File: config.mk
export PLATFORM = ihp-sg13g2
export DESIGN_NAME = load_store_unit
export DESIGN_NICKNAME = d
export VERILOG_FILES = /design/src/rtl/lsu_pkg.sv /design/src/rtl/lsu_data_align.sv /design/src/rtl/load_store_unit.sv
export SDC_FILE = /design/constraint.sdc
export NUM_CORES = 1
export LEC_CHECK = 0
export ABC_AREA = 1
export BUFFER_PORTS_ARGS = -buffer_cell sg13g2_buf_2
export CORE_MARGIN = 20
export CORE_UTILIZATION = 53
export CTS_CLUSTER_DIAMETER = 50
export DETAILED_ROUTE_END_ITERATION = 8
export GPL_TIMING_DRIVEN = 0
export HOLD_SLACK_MARGIN = 0.08
export PLACE_DENSITY = 0.82
export SETUP_SLACK_MARGIN = 0.15
export SLEW_MARGIN = 20
export SYNTH_ARGS = -nofsm -noshare
export SYNTH_HDL_FRONTEND = slang
export SYNTH_SLANG_ARGS = --single-unit
export TNS_END_PERCENT = 5
File: constraint.sdc
create_clock -name i_clk -period 1.2 [get_ports i_clk]
set_input_delay 0.24 -clock i_clk [delete_from_list [all_inputs] [get_ports i_clk]]
set_output_delay 0.24 -clock i_clk [all_outputs]
set_load 0.02 [all_outputs]
File: src/rtl/lsu_pkg.sv
// Shared definitions for the load/store unit: funct3 codes, state encoding and legality helpers.
package lsu_pkg;

   localparam logic [2:0] F3_B  = 3'b000;
   localparam logic [2:0] F3_H  = 3'b001;
   localparam logic [2:0] F3_W  = 3'b010;
   localparam logic [2:0] F3_BU = 3'b100;
   localparam logic [2:0] F3_HU = 3'b101;

   localparam logic [1:0] S_IDLE   = 2'd0;
   localparam logic [1:0] S_ACCESS = 2'd1;
   localparam logic [1:0] S_WRITE  = 2'd2;
   localparam logic [1:0] S_RESP   = 2'd3;

   typedef enum logic [1:0] {
      ST_IDLE   = S_IDLE,
      ST_ACCESS = S_ACCESS,
      ST_WRITE  = S_WRITE,
      ST_RESP   = S_RESP
   } lsu_state_t;

   function automatic logic is_legal(input logic we, input logic [2:0] funct3);
      logic ok;
      case (funct3)
         F3_B, F3_H, F3_W: ok = 1'b1;
         F3_BU, F3_HU:     ok = ~we;
         default:          ok = 1'b0;
      endcase
      return ok;
   endfunction

   function automatic logic is_misaligned(input logic [2:0] funct3, input logic [1:0] addr_lo);
      logic mis;
      case (funct3)
         F3_H, F3_HU: mis = addr_lo[0];
         F3_W:        mis = (addr_lo != 2'b00);
         default:     mis = 1'b0;
      endcase
      return mis;
   endfunction

endpackage

File: src/rtl/lsu_data_align.sv
// Combinational data path of the LSU: load sign/zero extension and SB/SH read-modify-write merge.
module lsu_data_align
   import lsu_pkg::*;
#(
   parameter int DATA_W = 32
)
(
   input  logic [2:0]        i_funct3,
   input  logic [DATA_W-1:0] i_word,
   input  logic [DATA_W-1:0] i_wdata,
   output logic [DATA_W-1:0] o_load_data,
   output logic [DATA_W-1:0] o_store_word
);

   // Extend the addressed low bytes of the fetched word according to the access size.
   always_comb begin
      o_load_data = i_word;
      case (i_funct3)
         F3_B:    o_load_data = {{24{i_word[7]}}, i_word[7:0]};
         F3_BU:   o_load_data = {24'h000000, i_word[7:0]};
         F3_H:    o_load_data = {{16{i_word[15]}}, i_word[15:0]};
         F3_HU:   o_load_data = {16'h0000, i_word[15:0]};
         default: o_load_data = i_word;
      endcase
   end

   // Keep the untouched upper bytes of the old word, replace only the stored low bytes.
   always_comb begin
      o_store_word = i_wdata;
      case (i_funct3)
         F3_B:    o_store_word = {i_word[31:8], i_wdata[7:0]};
         F3_H:    o_store_word = {i_word[31:16], i_wdata[15:0]};
         default: o_store_word = i_wdata;
      endcase
   end

endmodule

File: src/rtl/load_store_unit.sv
// Load/store unit between execute and a 4-byte-write data memory; SB/SH use read-modify-write.
// Optional macro LSU_MISALIGN_TRAP_EN: misaligned half/word accesses respond with an error instead of accessing memory.
module load_store_unit
   import lsu_pkg::*;
#(
   parameter int ADDR_W = 32,
   parameter int DATA_W = 32
)
(
   input  logic              i_clk,
   input  logic              i_rst_n,
   input  logic              i_req_valid,
   output logic              o_req_ready,
   input  logic              i_req_we,
   input  logic [2:0]        i_req_funct3,
   input  logic [ADDR_W-1:0] i_req_addr,
   input  logic [DATA_W-1:0] i_req_wdata,
   output logic              o_resp_valid,
   output logic [DATA_W-1:0] o_resp_rdata,
   output logic              o_resp_err,
   output logic              o_mem_rw,
   output logic [ADDR_W-1:0] o_mem_addr,
   output logic [DATA_W-1:0] o_mem_wdata,
   input  logic [DATA_W-1:0] i_mem_rdata
);

   lsu_state_t        r_state;
   logic              r_we;
   logic [2:0]        r_funct3;
   logic [ADDR_W-1:0] r_addr;
   logic [DATA_W-1:0] r_wdata;
   logic              r_req_ready;
   logic              r_resp_valid;
   logic [DATA_W-1:0] r_resp_rdata;
   logic              r_resp_err;
   logic              r_mem_rw;
   logic [ADDR_W-1:0] r_mem_addr;
   logic [DATA_W-1:0] r_mem_wdata;

   lsu_state_t        w_next_state;
   logic              w_accept;
   logic              w_misalign;
   logic              w_next_rw;
   logic [ADDR_W-1:0] w_next_addr;
   logic [DATA_W-1:0] w_next_wdata;
   logic [DATA_W-1:0] w_next_rdata;
   logic              w_next_err;
   logic [DATA_W-1:0] w_load_data;
   logic [DATA_W-1:0] w_store_word;

`ifdef LSU_MISALIGN_TRAP_EN
   assign w_misalign = is_misaligned(i_req_funct3, i_req_addr[1:0]);
`else
   assign w_misalign = 1'b0;
`endif

   lsu_data_align #(.DATA_W(DATA_W)) u_align (
      .i_funct3     (r_funct3),
      .i_word       (i_mem_rdata),
      .i_wdata      (r_wdata),
      .o_load_data  (w_load_data),
      .o_store_word (w_store_word)
   );

   // Next state plus the value every registered output takes in that state; mem_rw is 0 only entering a write cycle.
   always_comb begin
      w_next_state = r_state;
      w_accept     = 1'b0;
      w_next_rw    = 1'b1;
      w_next_addr  = {ADDR_W{1'b0}};
      w_next_wdata = {DATA_W{1'b0}};
      w_next_rdata = {DATA_W{1'b0}};
      w_next_err   = 1'b0;
      case (r_state)
         ST_IDLE: begin
            if (i_req_valid) begin
               w_accept = 1'b1;
               if (!is_legal(i_req_we, i_req_funct3) || w_misalign) begin
                  w_next_state = ST_RESP;
                  w_next_err   = 1'b1;
               end else begin
                  w_next_state = ST_ACCESS;
                  w_next_addr  = i_req_addr;
                  if (i_req_we && (i_req_funct3 == F3_W)) begin
                     w_next_rw    = 1'b0;
                     w_next_wdata = i_req_wdata;
                  end else begin
                     w_next_rw    = 1'b1;
                  end
               end
            end else begin
               w_next_state = ST_IDLE;
            end
         end
         ST_ACCESS: begin
            if (r_we) begin
               if (r_funct3 == F3_W) begin
                  w_next_state = ST_RESP;
               end else begin
                  w_next_state = ST_WRITE;
                  w_next_rw    = 1'b0;
                  w_next_addr  = r_addr;
                  w_next_wdata = w_store_word;
               end
            end else begin
               w_next_state = ST_RESP;
               w_next_rdata = w_load_data;
            end
         end
         ST_WRITE: w_next_state = ST_RESP;
         ST_RESP:  w_next_state = ST_IDLE;
         default:  w_next_state = ST_IDLE;
      endcase
   end

   // State, request latch and registered outputs; reset drops any in-flight request with mem_rw held at read.
   always_ff @(posedge i_clk or negedge i_rst_n) begin
      if (!i_rst_n) begin
         r_state      <= ST_IDLE;
         r_we         <= 1'b0;
         r_funct3     <= 3'b000;
         r_addr       <= {ADDR_W{1'b0}};
         r_wdata      <= {DATA_W{1'b0}};
         r_req_ready  <= 1'b1;
         r_resp_valid <= 1'b0;
         r_resp_rdata <= {DATA_W{1'b0}};
         r_resp_err   <= 1'b0;
         r_mem_rw     <= 1'b1;
         r_mem_addr   <= {ADDR_W{1'b0}};
         r_mem_wdata  <= {DATA_W{1'b0}};
      end else begin
         r_state      <= w_next_state;
         r_req_ready  <= (w_next_state == ST_IDLE);
         r_resp_valid <= (w_next_state == ST_RESP);
         r_resp_rdata <= w_next_rdata;
         r_resp_err   <= w_next_err;
         r_mem_rw     <= w_next_rw;
         r_mem_addr   <= w_next_addr;
         r_mem_wdata  <= w_next_wdata;
         if (w_accept) begin
            r_we     <= i_req_we;
            r_funct3 <= i_req_funct3;
            r_addr   <= i_req_addr;
            r_wdata  <= i_req_wdata;
         end
      end
   end

   assign o_req_ready  = r_req_ready;
   assign o_resp_valid = r_resp_valid;
   assign o_resp_rdata = r_resp_rdata;
   assign o_resp_err   = r_resp_err;
   assign o_mem_rw     = r_mem_rw;
   assign o_mem_addr   = r_mem_addr;
   assign o_mem_wdata  = r_mem_wdata;

endmodule

Word level (Yosys, flattened, before mapping)
Cells that the tools add are included.
Word-level totals
  word-level logic and storage cells: 66
  input bits: 103
  flip-flop bits (word level): 170
  output and inout bits: 100
Operators by class
  mux-type cells: 34
  bitwise operators: 1
  equality and inequality tests: 12
  reductions and logical operators: 7
Operators with widths (number)
  2-to-1 mux 32 bit: 11
  case mux 32 bit (2 select lines): 3
  case mux 32 bit (4 select lines): 1
  2-to-1 mux 1 bit: 13
  equality test 3 bit, second input constant: 4
  case mux 2 bit (4 select lines): 1
  equality test 2 bit, second input constant: 3
  equality test 3 x 1 -> 1 bit, second input constant: 2
  equality test 3 x 2 -> 1 bit, second input constant: 2
  logical NOT 3 bit: 2
  2-to-1 mux 2 bit: 3
  logical NOT 2 bit: 2
  case mux 1 bit (2 select lines): 2
  OR reduction 3 bit: 1
  equality test 2 x 1 -> 1 bit, second input constant: 1
  OR reduction 2 bit: 1
  logical AND 1 bit: 1
  inverter 1 bit: 1

Logic depth before layout (Yosys ltp)
Gate-level depths: netlist of the first run.
  depth in word-level cells: 9
  depth in mapped cells: 8
  depth with buffers taken out: 6

By module
A second synthesis of the first run with hierarchy kept.
Second synthesis, totals
  cells, all modules: 643
  area total of the unflattened synthesis: 13263.3 um^2
By module, submodules not included
  load_store_unit: cells an instance 531, sequential area each 8328.1 um^2, area each 12094.8 um^2, instances 1
  lsu_data_align: cells an instance 112, sequential area each 0.0 um^2, area each 1168.5 um^2, instances 1

Worst setup path before layout of the first run
Ideal clock, no wire load.
  kind: in2reg
  start point: input i_req_valid
  end point: register r_addr[26]
  stages on the path: 6
  library setup time: 0.122 ns
  data required time: 1.078 ns
  data arrival time: 0.802 ns
  path buffers: 3
  slack: 0.276 ns
  cell sequence: inv_1 -> nor3_2 -> buf_4 -> buf_8 -> buf_4 -> mux2_1
Between the ends
  longest elaborated chain between the ends: 2
Ends and longest elaborated chain
  start: declaration: line load_store_unit.sv:12  | input logic i_req_valid,
  2-to-1 mux 1 bit: line load_store_unit.sv:76  | if (i_req_valid) begin
  2-to-1 mux 1 bit: line load_store_unit.sv:74  | case (r_state)
  end signal: assignment: line load_store_unit.sv:122  | r_addr <= {ADDR_W{1'b0}};
  end signal: assignment: line load_store_unit.sv:143  | r_addr <= i_req_addr;
  end: declaration: line load_store_unit.sv:30  | logic [ADDR_W-1:0] r_addr;
No other way between the ends.
A chain may end at the register's enable or synchronous reset.

Worst setup path in the final report of the first run
  start point: register r_state[0]
  end point: register r_funct3[1]
Between the ends
  longest elaborated chain between the ends: 2
Ends and longest elaborated chain
  start: declaration: line load_store_unit.sv:27  | lsu_state_t r_state;
  start signal: assignment: line load_store_unit.sv:132  | r_state <= w_next_state;
  logical NOT 2 bit: line load_store_unit.sv:74
  2-to-1 mux 1 bit: line load_store_unit.sv:74
  end signal: assignment: line load_store_unit.sv:142  | r_funct3 <= i_req_funct3;
  end: declaration: line load_store_unit.sv:29  | logic [2:0] r_funct3;
No other way between the ends.

==> flow_summary.ini, run 1 <==
[die]
die_h_um = 197
design.core.area_um2 = 23700
std_cell_rows = 40
start_util_pct = 55.2
die_area_um2 = 38800
ios = 203
well_tap_count = 0
chipWidth_um = 197

[pwr]
leakage_nw = 498
power.internal_w = 0.0170
p_switching_w = 0.00530
power.density_nw_per_um2 = 1160
sw_frac_of_total_pct = 23.8
peakVddDrop_mv = 40.8
finalPower_w = 0.0223
power_frac_comb_pct = 24.7
p_seq_share_pct = 48.7
p_clk_share_pct = 26.6

[final_layout]
nets = 1213
antenna_cells = 0
nFillCells = 765
area_growth_syn_to_layout_pct = 46.9
ff_latch_area_um2 = 8340
drive_gt1_share_pct = 31.7
multiInputGateArea_um2 = 4070

[timing]
rsz0062_at_grt = true
setup_slack_ns = 0.0928
final-hold-violation-count = 0
finalMaxSlewViolations = 0
fin_crit_ns = 1.11
worst-slew-pin-transition_ns = 0.278
max_freq_mhz = 903
setup_viol = 0
skew_ns = 0.00764
final.period_utilization_pct = 92.3
relSlewSlack_pct = 88.9
drv_fanout = 1

[setup_path]
timing.rr.start = r_state[0]$_DFF_PN0_
cp_slowest_cell = dfrbpq_2
cp_max_fo = 8
reg2regPathDepth = 8
crit_family = buffers and inverters
setup.worst_path.start_class = flop
worst-path-buf-inv = 6
cp-end-kind = flop
cp_common_cell = buf_16
critPathKind = flop to flop
worst_ep_arrival_time_ns = 1.35
critPathRequiredTime_ns = 1.44
slowest_delay_ns = 0.20
ff2ff_setup_slack_ns = 0.09
crit_start = r_state[0]$_DFF_PN0_
critical_path_depth = 8
path_cells = nor3_2, buf_8, buf_16, buf_16, buf_16, buf_2, buf_2, a21oi_1
worstReg2RegEnd = r_funct3[1]$_DFFE_PN0P_

[global_route]
track_usage_pct = 12.0
grt_pass1_vias = 6725
grt_start_max_net_pins = 17
overflow = 0
grt_pass1_wl_um = 52000
antenna_found_initial = 0

[synthesis]
ys_ff_latch = 170
synth_top_area_share_pct = 63.8
synth_flop_cell = dfrbpq_1
synth_top_area_cell = dfrbpq_1
synth_area_leaders = dfrbpq_1 (64%), nand2_1 (12%), mux2_1 (6.7%), nand3_1 (5.1%), o21ai_1 (2.4%)
avgSynthCellArea_um2 = 19.2
synthMostInstantiatedCell = nand2_1
synth_cells = 679
synth_cell_types = 19
syn-num-nets = 782
synthesis.area_um2 = 13100
yosysWarnings = 1
seq_area_frac_synth_pct = 63.8
synthTopCellsByCount = nand2_1 (209), dfrbpq_1 (170), nand3_1 (74), mux2_1 (48), o21ai_1 (34)

[route]
ant_nets = 0
dr.pass1.iters = 4
via_per_inst = 6.03
drc = 0
drtIter0Drc = 524
routed_wl_um = 36900
num_vias = 6743
wl_per_cell_um = 33.0
wl_metal4_um = 3270
wl_metal3_um = 14600
metal2_length_um = 19000

[clock_network]
clockRootBuffer = buf_8
clock_latency_ns = 0.38
htree_levels = 5
numCtsBuffers = 49
clk_path_buf_depth = 3
cts_tree = built
clkTransAtPathRegs_ns = 0.03
clock-sinks = 170

[outcome]
status = complete, but fails checks
violations = max-fanout violations

[worst_hold_path]
hp-class = input port to flop
min_from = i_mem_rdata[26]
holdPathEnd = o_resp_rdata[26]$_DFF_PN0_
min_path_cells = 4

[place]
dp_hpwl_um = 23300
routabilityCongestion = 0.553
place_ws_ns = -0.513
numPortBuffers = 202

[job]
max_cap_viol_count = 0
state kept, by name (all words and copies together) (netlist names), 2 cells and up:
name          flops
r_state           2
r_wdata          32
o_resp_rdata     32
r_funct3          3
r_addr           32
o_mem_addr       32
o_mem_wdata      32
cells by family (layout without fill, tap and decap cells):
group	count (synthesis)	count (layout)	share of synthesized area, %
AND/OR/NAND/NOR	340	340	20.6
flip-flops	170	170	63.8
buffers and inverters	74	513	5.63
multiplexers	48	48	6.67
AO/OA/AOI/OAI	46	46	3.20
XOR/XNOR	1	1	0.111
worst reg2reg max path: stages (launching register included):
cell and delay, ns:
dfrbpq_2 0.20, nor3_2 0.13, buf_8 0.11, buf_16 0.07, buf_16 0.07, buf_16 0.07
buf_2 0.08, buf_2 0.14, a21oi_1 0.10
timing repair:
action                                  CTS  global route
setup buffers                            11            14
gates resized for setup                  63            46
endpoints found under the setup margin  138           141
hold endpoints to repair                141             0
hold buffers                             83             0
pin swaps                                 3             7
cells in the final DEF, fill, tap and decap left out, drive strengths merged:
| master | synthesis | routed |
|---|---|---|
| xnor2 | 1 | 1 |
| nand2b | 3 | 3 |
| o21ai | 34 | 34 |
| nor3 | 2 | 2 |
| buf | 44 | 390 |
| mux2 | 48 | 48 |
| nor2b | 26 | 26 |
| dfrbpq | 170 | 170 |
| dlygate4sd3 | 0 | 83 |
| nand3 | 74 | 74 |
| nor2 | 23 | 23 |
| a21oi | 12 | 12 |
| nand2 | 212 | 212 |
| inv | 30 | 40 |
per-stage QoR:
step	utilization, %	hold WS [ns]	TNS [ns]	cells	area [um^2]
2_1_floorplan	-	0.264	0	679	13100
3_3_place_gp	62.9	0.270	-209.40	881	14900
3_5_place_dp	65.1	0.276	-36.30	951	15400
4_1_cts	79.3	0.0907	0	1104	18800
5_1_grt	81.1	0.0940	0	1118	19200
6_report	81.1	0.117	0	1118	19200
how the worst max path moves through the flow:
stage	slack (ns)	to
floorplan	0.28	r_addr[26]$_DFFE_PN0P_
global placement	-1.29	o_mem_addr[6]$_DFF_PN0_
detailed placement	-0.51	r_addr[29]$_DFFE_PN0P_
CTS	0.11	o_resp_rdata[30]$_DFF_PN0_
global route	0.03	o_resp_valid$_DFF_PN0_
finish	0.09	r_funct3[1]$_DFFE_PN0P_
power groups by stage:
| stage | combinational [W] | sequential [W] | clock [W] |
|---|---|---|---|
| floorplan | 0.00231 | 0.0111 | 0 |
| global placement | 0.00397 | 0.0108 | 0 |
| detailed placement | 0.00429 | 0.0108 | 0 |
| CTS | 0.00494 | 0.0108 | 0.00586 |
| global route | 0.00589 | 0.0109 | 0.00618 |
| finish | 0.00551 | 0.0108 | 0.00592 |
final cells by class:
class | instances | share of cell area [%]
clock inverters | 10 | 0.284
inverters | 30 | 0.870
clock buffers | 49 | 7.84
flip-flops and latches | 170 | 43.5
plain buffers | 44 | 3.74
repair buffers | 380 | 22.6
multi-input cells | 435 | 21.2
metal layers:
layer,global-route usage [%],share of wire (%),vias to the layer above
Metal1,-,-,3194
Metal2,31.5,51,3185
Metal3,16.7,39,357
Metal4,1.75,8.9,7
Metal5,0,0.15,-
(Power assumes the default switching activity.)
==> run 2: changes to the inputs <==
Settings changed: MAX_ROUTING_LAYER set to Metal4.
==> flow_summary.ini, run 2 (same netlist as run 1, synthesis figures left out) <==
[outcome]
status = complete, but fails checks
violations = max-fanout violations

[route]
ant_nets = 0
drc = 0
num_vias = 6775
drtIter0Drc = 490
routed_wl_um = 36900
via_per_inst = 6.06
wl_per_cell_um = 33.0
dr.pass1.iters = 5

[place]
place_area_um2 = 15400
numPortBuffers = 202
dp_hpwl_um = 23300
routabilityCongestion = 0.689

[clock_network]
clk_path_buf_depth = 3
numCtsBuffers = 49
clkTransAtPathRegs_ns = 0.03
cts_tree = built
clock-sinks = 170
clock_latency_ns = 0.38
clockRootBuffer = buf_8
htree_levels = 5

[timing]
relSlewSlack_pct = 88.7
max_freq_mhz = 900
rsz0062_at_grt = true
worst-slew-pin-transition_ns = 0.284
whs_ns = 0.119
fin_crit_ns = 1.11
final-hold-violation-count = 0
setup_viol = 0
skew_ns = 0.00786
finalMaxSlewViolations = 0
final.period_utilization_pct = 92.6
drv_fanout = 1

[setup_path]
critPathRequiredTime_ns = 1.45
cp_slowest_cell = dfrbpq_2
cp-end-kind = flop
cp_max_fo = 3
cp_common_cell = buf_1
setup.worst_path.start_class = flop
timing.rr.start = r_funct3[1]$_DFFE_PN0P_
critPathKind = flop to flop
worst_ep_arrival_time_ns = 1.36
slowest_delay_ns = 0.20
crit_start = r_funct3[1]$_DFFE_PN0P_
path_cells = buf_8, buf_16, nand2_2, nand2_2, buf_1, buf_1, buf_1, buf_1, buf_1, buf_1, a21oi_2, inv_1

[die]
die_h_um = 197
ios = 203
well_tap_count = 0
design.core.area_um2 = 23700
die_area_um2 = 38800
std_cell_rows = 40
start_util_pct = 55.2
chipWidth_um = 197

[final_layout]
drive_gt1_share_pct = 31.7
design_area_um2 = 19200
nets = 1213
area_growth_syn_to_layout_pct = 46.9
final_common_cell = buf_2
layout.cells.most_common_list = buf_2 (233), nand2_1 (192), dfrbpq_1 (166), dlygate4sd3_1 (83), nand3_1 (74)
antenna_cells = 0

[pwr]
finalPower_w = 0.0223
power.density_nw_per_um2 = 1160
peakVddDrop_mv = 40.8
leakage_nw = 498

[global_route]
grt_pass1_vias = 6800
track_usage_pct = 16.7
overflow = 0
grt_pass1_wl_um = 52200
grt_start_max_net_pins = 17
antenna_found_initial = 0

[worst_hold_path]
hp-class = input port to flop
min_from = i_mem_rdata[26]

[job]
max_cap_viol_count = 0
run 2: cell counts in the layout (fill, tap and decap cells not counted):
Identical to the previous run, type by type.
run 2: through the flow:
stage / instances / setup WS [ns] / util, % / setup TNS (ns)
finish: 1118 / 0.0889 / 81.1 / 0
global route: 1118 / 0.0266 / 81.1 / 0
CTS: 1104 / 0.107 / 79.3 / 0
detailed placement: 951 / -0.513 / 65.1 / -36.30
global placement: 881 / -1.29 / 62.9 / -209.40
floorplan: 679 / 0.276 / - / 0
run 2: worst paths after layout:
| check | end | slack (ns) | depth (start not counted) |
|---|---|---|---|
| max reg2reg | r_state[0]$_DFF_PN0_ | 0.09 | 12 |
| max in group asynchronous | o_resp_rdata[19]$_DFF_PN0_ | 0.18 | 5 |
| min | o_resp_rdata[26]$_DFF_PN0_ | 0.12 | 4 |
| min in group asynchronous | o_mem_wdata[22]$_DFF_PN0_ | 0.24 | 2 |
| max | r_state[0]$_DFF_PN0_ | 0.09 | 12 |
| min reg2reg | o_mem_addr[14]$_DFF_PN0_ | 0.28 | 2 |
run 2: metal layers:
layer / wire length [um] / part of all wire (%) / vias to the layer above / global-route usage [%]
Metal1: - / - / 3196 / -
Metal2: 18900 / 51 / 3184 / 31.1
Metal3: 14500 / 39 / 395 / 16.7
Metal4: 3510 / 9.5 / 0 / 2.25
Metal5: 0 / 0 / - / -
run 2: critical path: cells and delay by family (launching register included):
kind	cells	cell delay, ns
AOI/OAI and AO/OA	1	0.10
and+or+nand+nor	2	0.08
DFF	1	0.20
buffers and inverters	9	0.63
run 2: power by group:
part / internal (W) / switching, W
Combinational: 0.00271 / 0.00280
Clock: 0.00398 / 0.00194
Sequential: 0.0103 / 0.000560
Total: 0.0170 / 0.00530
run 2: cell type report:
type,count,area (um^2)
clock buffers,49,1500
repair buffers,380,4330
plain buffers,44,717
fillers,765,4480
clock inverters,10,54.4
multi-input cells,435,4070
inverters,30,167
flip-flops and latches,170,8340
run 2: repair_timing:
action / CTS / global route
gates resized for setup: 63 / 46
hold buffers: 83 / 0
hold endpoints to repair: 141 / 0
setup buffers: 11 / 14
endpoints found under the setup margin: 138 / 142
pin swaps: 3 / 7
==> run 3: changes to the inputs <==
Settings changed: CORE_ASPECT_RATIO set to 1.1, GPL_ROUTABILITY_DRIVEN set to 1.
==> flow_summary.ini, run 3 (same netlist as run 1, synthesis figures left out) <==
[setup_path]
setup.worst_path.start_class = flop
critPathRequiredTime_ns = 1.44
cp_slowest_cell = dfrbpq_2
cp-end-kind = flop
cp_common_cell = buf_16
cp_max_fo = 8
path_cells = nor3_2, buf_8, buf_16, buf_16, buf_16, buf_2, buf_2, o21ai_1
slowest_delay_ns = 0.20
reg2regPathDepth = 8
worst_ep_arrival_time_ns = 1.35
crit_family = buffers and inverters
critical_path_depth = 8
critPathKind = flop to flop
worst-path-buf-inv = 6

[die]
well_tap_count = 0
die_area_um2 = 38800
die_h_um = 205
ios = 203
std_cell_rows = 42
design.core.area_um2 = 23700
chipWidth_um = 190
start_util_pct = 55.1

[final_layout]
area_growth_syn_to_layout_pct = 46.6
nFillCells = 777
antenna_cells = 0
drive_gt1_share_pct = 30.7
final_common_cell = buf_2
utilization_pct = 80.8
layout.cells.most_common_list = buf_2 (232), nand2_1 (197), dfrbpq_1 (166), buf_1 (83), dlygate4sd3_1 (82)
design_area_um2 = 19100
nets = 1222

[timing]
final-hold-violation-count = 0
skew_ns = 0.0108
fin_setup_tns_ns = 0
worst-slew-pin-transition_ns = 0.323
relSlewSlack_pct = 87.1
max_freq_mhz = 901
whs_ns = 0.111
setup_slack_ns = 0.0905
rsz0062_at_grt = true
fin_crit_ns = 1.11
finalMaxSlewViolations = 0
setup_viol = 0
drv_fanout = 1
final.period_utilization_pct = 92.5

[place]
numPortBuffers = 202
place_area_um2 = 15400
dp_hpwl_um = 23000
place_ws_ns = -0.528
routabilityCongestion = 0.703

[pwr]
power_frac_comb_pct = 24.4
sw_frac_of_total_pct = 23.2
leakage_nw = 499
p_switching_w = 0.00512
p_seq_share_pct = 49.0
power.internal_w = 0.0170
power.density_nw_per_um2 = 1150
peakVddDrop_mv = 20.7
p_clk_share_pct = 26.6

[worst_hold_path]
hp-class = input port to flop
min_path_cells = 3

[clock_network]
cts_tree = built
clkTransAtPathRegs_ns = 0.03
numCtsBuffers = 49
htree_levels = 5
clock-sinks = 170
clockRootBuffer = buf_8
clock_latency_ns = 0.37
clk_path_buf_depth = 3

[global_route]
track_usage_pct = 15.7
antenna_found_initial = 0
grt_start_max_net_pins = 17
grt_pass1_wl_um = 49200
overflow = 0
grt_pass1_vias = 6584

[job]
max_cap_viol_count = 0

[route]
routed_wl_um = 34600
dr.pass1.iters = 5
num_vias = 6523
wl_per_cell_um = 30.7
drc = 0
drtIter0Drc = 409
via_per_inst = 5.79
ant_nets = 0

[outcome]
status = complete, but fails checks
violations = max-fanout violations
[run 3: final cells by class]
| class | count | area [um^2] | share of cell area [%] |
|---|---|---|---|
| Buffer | 44 | 706 | 3.69 |
| Clock buffer | 49 | 1500 | 7.86 |
| Clock inverter | 10 | 54.4 | 0.284 |
| Inverter | 30 | 169 | 0.882 |
| Multi-Input combinational cell | 435 | 4050 | 21.2 |
| Sequential cell | 170 | 8340 | 43.5 |
| Timing Repair Buffer | 389 | 4320 | 22.6 |
[run 3: routing by layer]
| layer | up-vias | GRT usage (%) | wire length (um) |
|---|---|---|---|
| Metal5 | - | - | 0 |
| Metal4 | 0 | 1.10 | 2050 |
| Metal2 | 3048 | 29.7 | 18700 |
| Metal3 | 249 | 16.1 | 13800 |
| Metal1 | 3226 | - | - |
[run 3: power by group through the flow]
stage / registers (W) / clock network [W] / logic (W)
after global routing: 0.0109 / 0.00613 / 0.00579
after detailed placement: 0.0108 / 0 / 0.00427
final: 0.0108 / 0.00587 / 0.00539
after floorplan: 0.0111 / 0 / 0.00231
after global placement: 0.0108 / 0 / 0.00396
after CTS: 0.0108 / 0.00584 / 0.00493
[run 3: per-stage QoR]
stage / total power, W / cells
finish: 0.0221 / 1127
global route: 0.0228 / 1127
CTS: 0.0215 / 1110
detailed placement: 0.0151 / 954
global placement: 0.0147 / 881
floorplan: 0.0134 / 679
[run 3: what timing repair did]
action / 4_1_cts / 5_1_grt
endpoints found under the hold margin: 142 / 0
endpoints found under the setup margin: 140 / 159
resized for setup: 58 / 35
pin swaps: 4 / 6
hold buffers: 82 / 0
setup buffers: 15 / 17
[run 3: worst min-delay path: cells and delay by family]
| kind | cells | cell delay (ns) |
|---|---|---|
| simple gates | 2 | 0.12 |
| buf+inv | 1 | 0.07 |
[run 3: worst paths after layout]
path	from	end	slack, ns
worst min register to register	r_addr[23]$_DFFE_PN0P_	o_mem_addr[23]$_DFF_PN0_	0.28
worst max-delay path	r_state[0]$_DFF_PN0_	r_wdata[29]$_DFFE_PN0P_	0.09
max in group asynchronous	i_rst_n	o_mem_wdata[23]$_DFF_PN0_	0.16
worst min-delay path	i_req_addr[10]	o_mem_addr[10]$_DFF_PN0_	0.11
min in group asynchronous	i_rst_n	o_resp_rdata[23]$_DFF_PN0_	0.37
worst max register to register	r_state[0]$_DFF_PN0_	r_wdata[29]$_DFFE_PN0P_	0.09
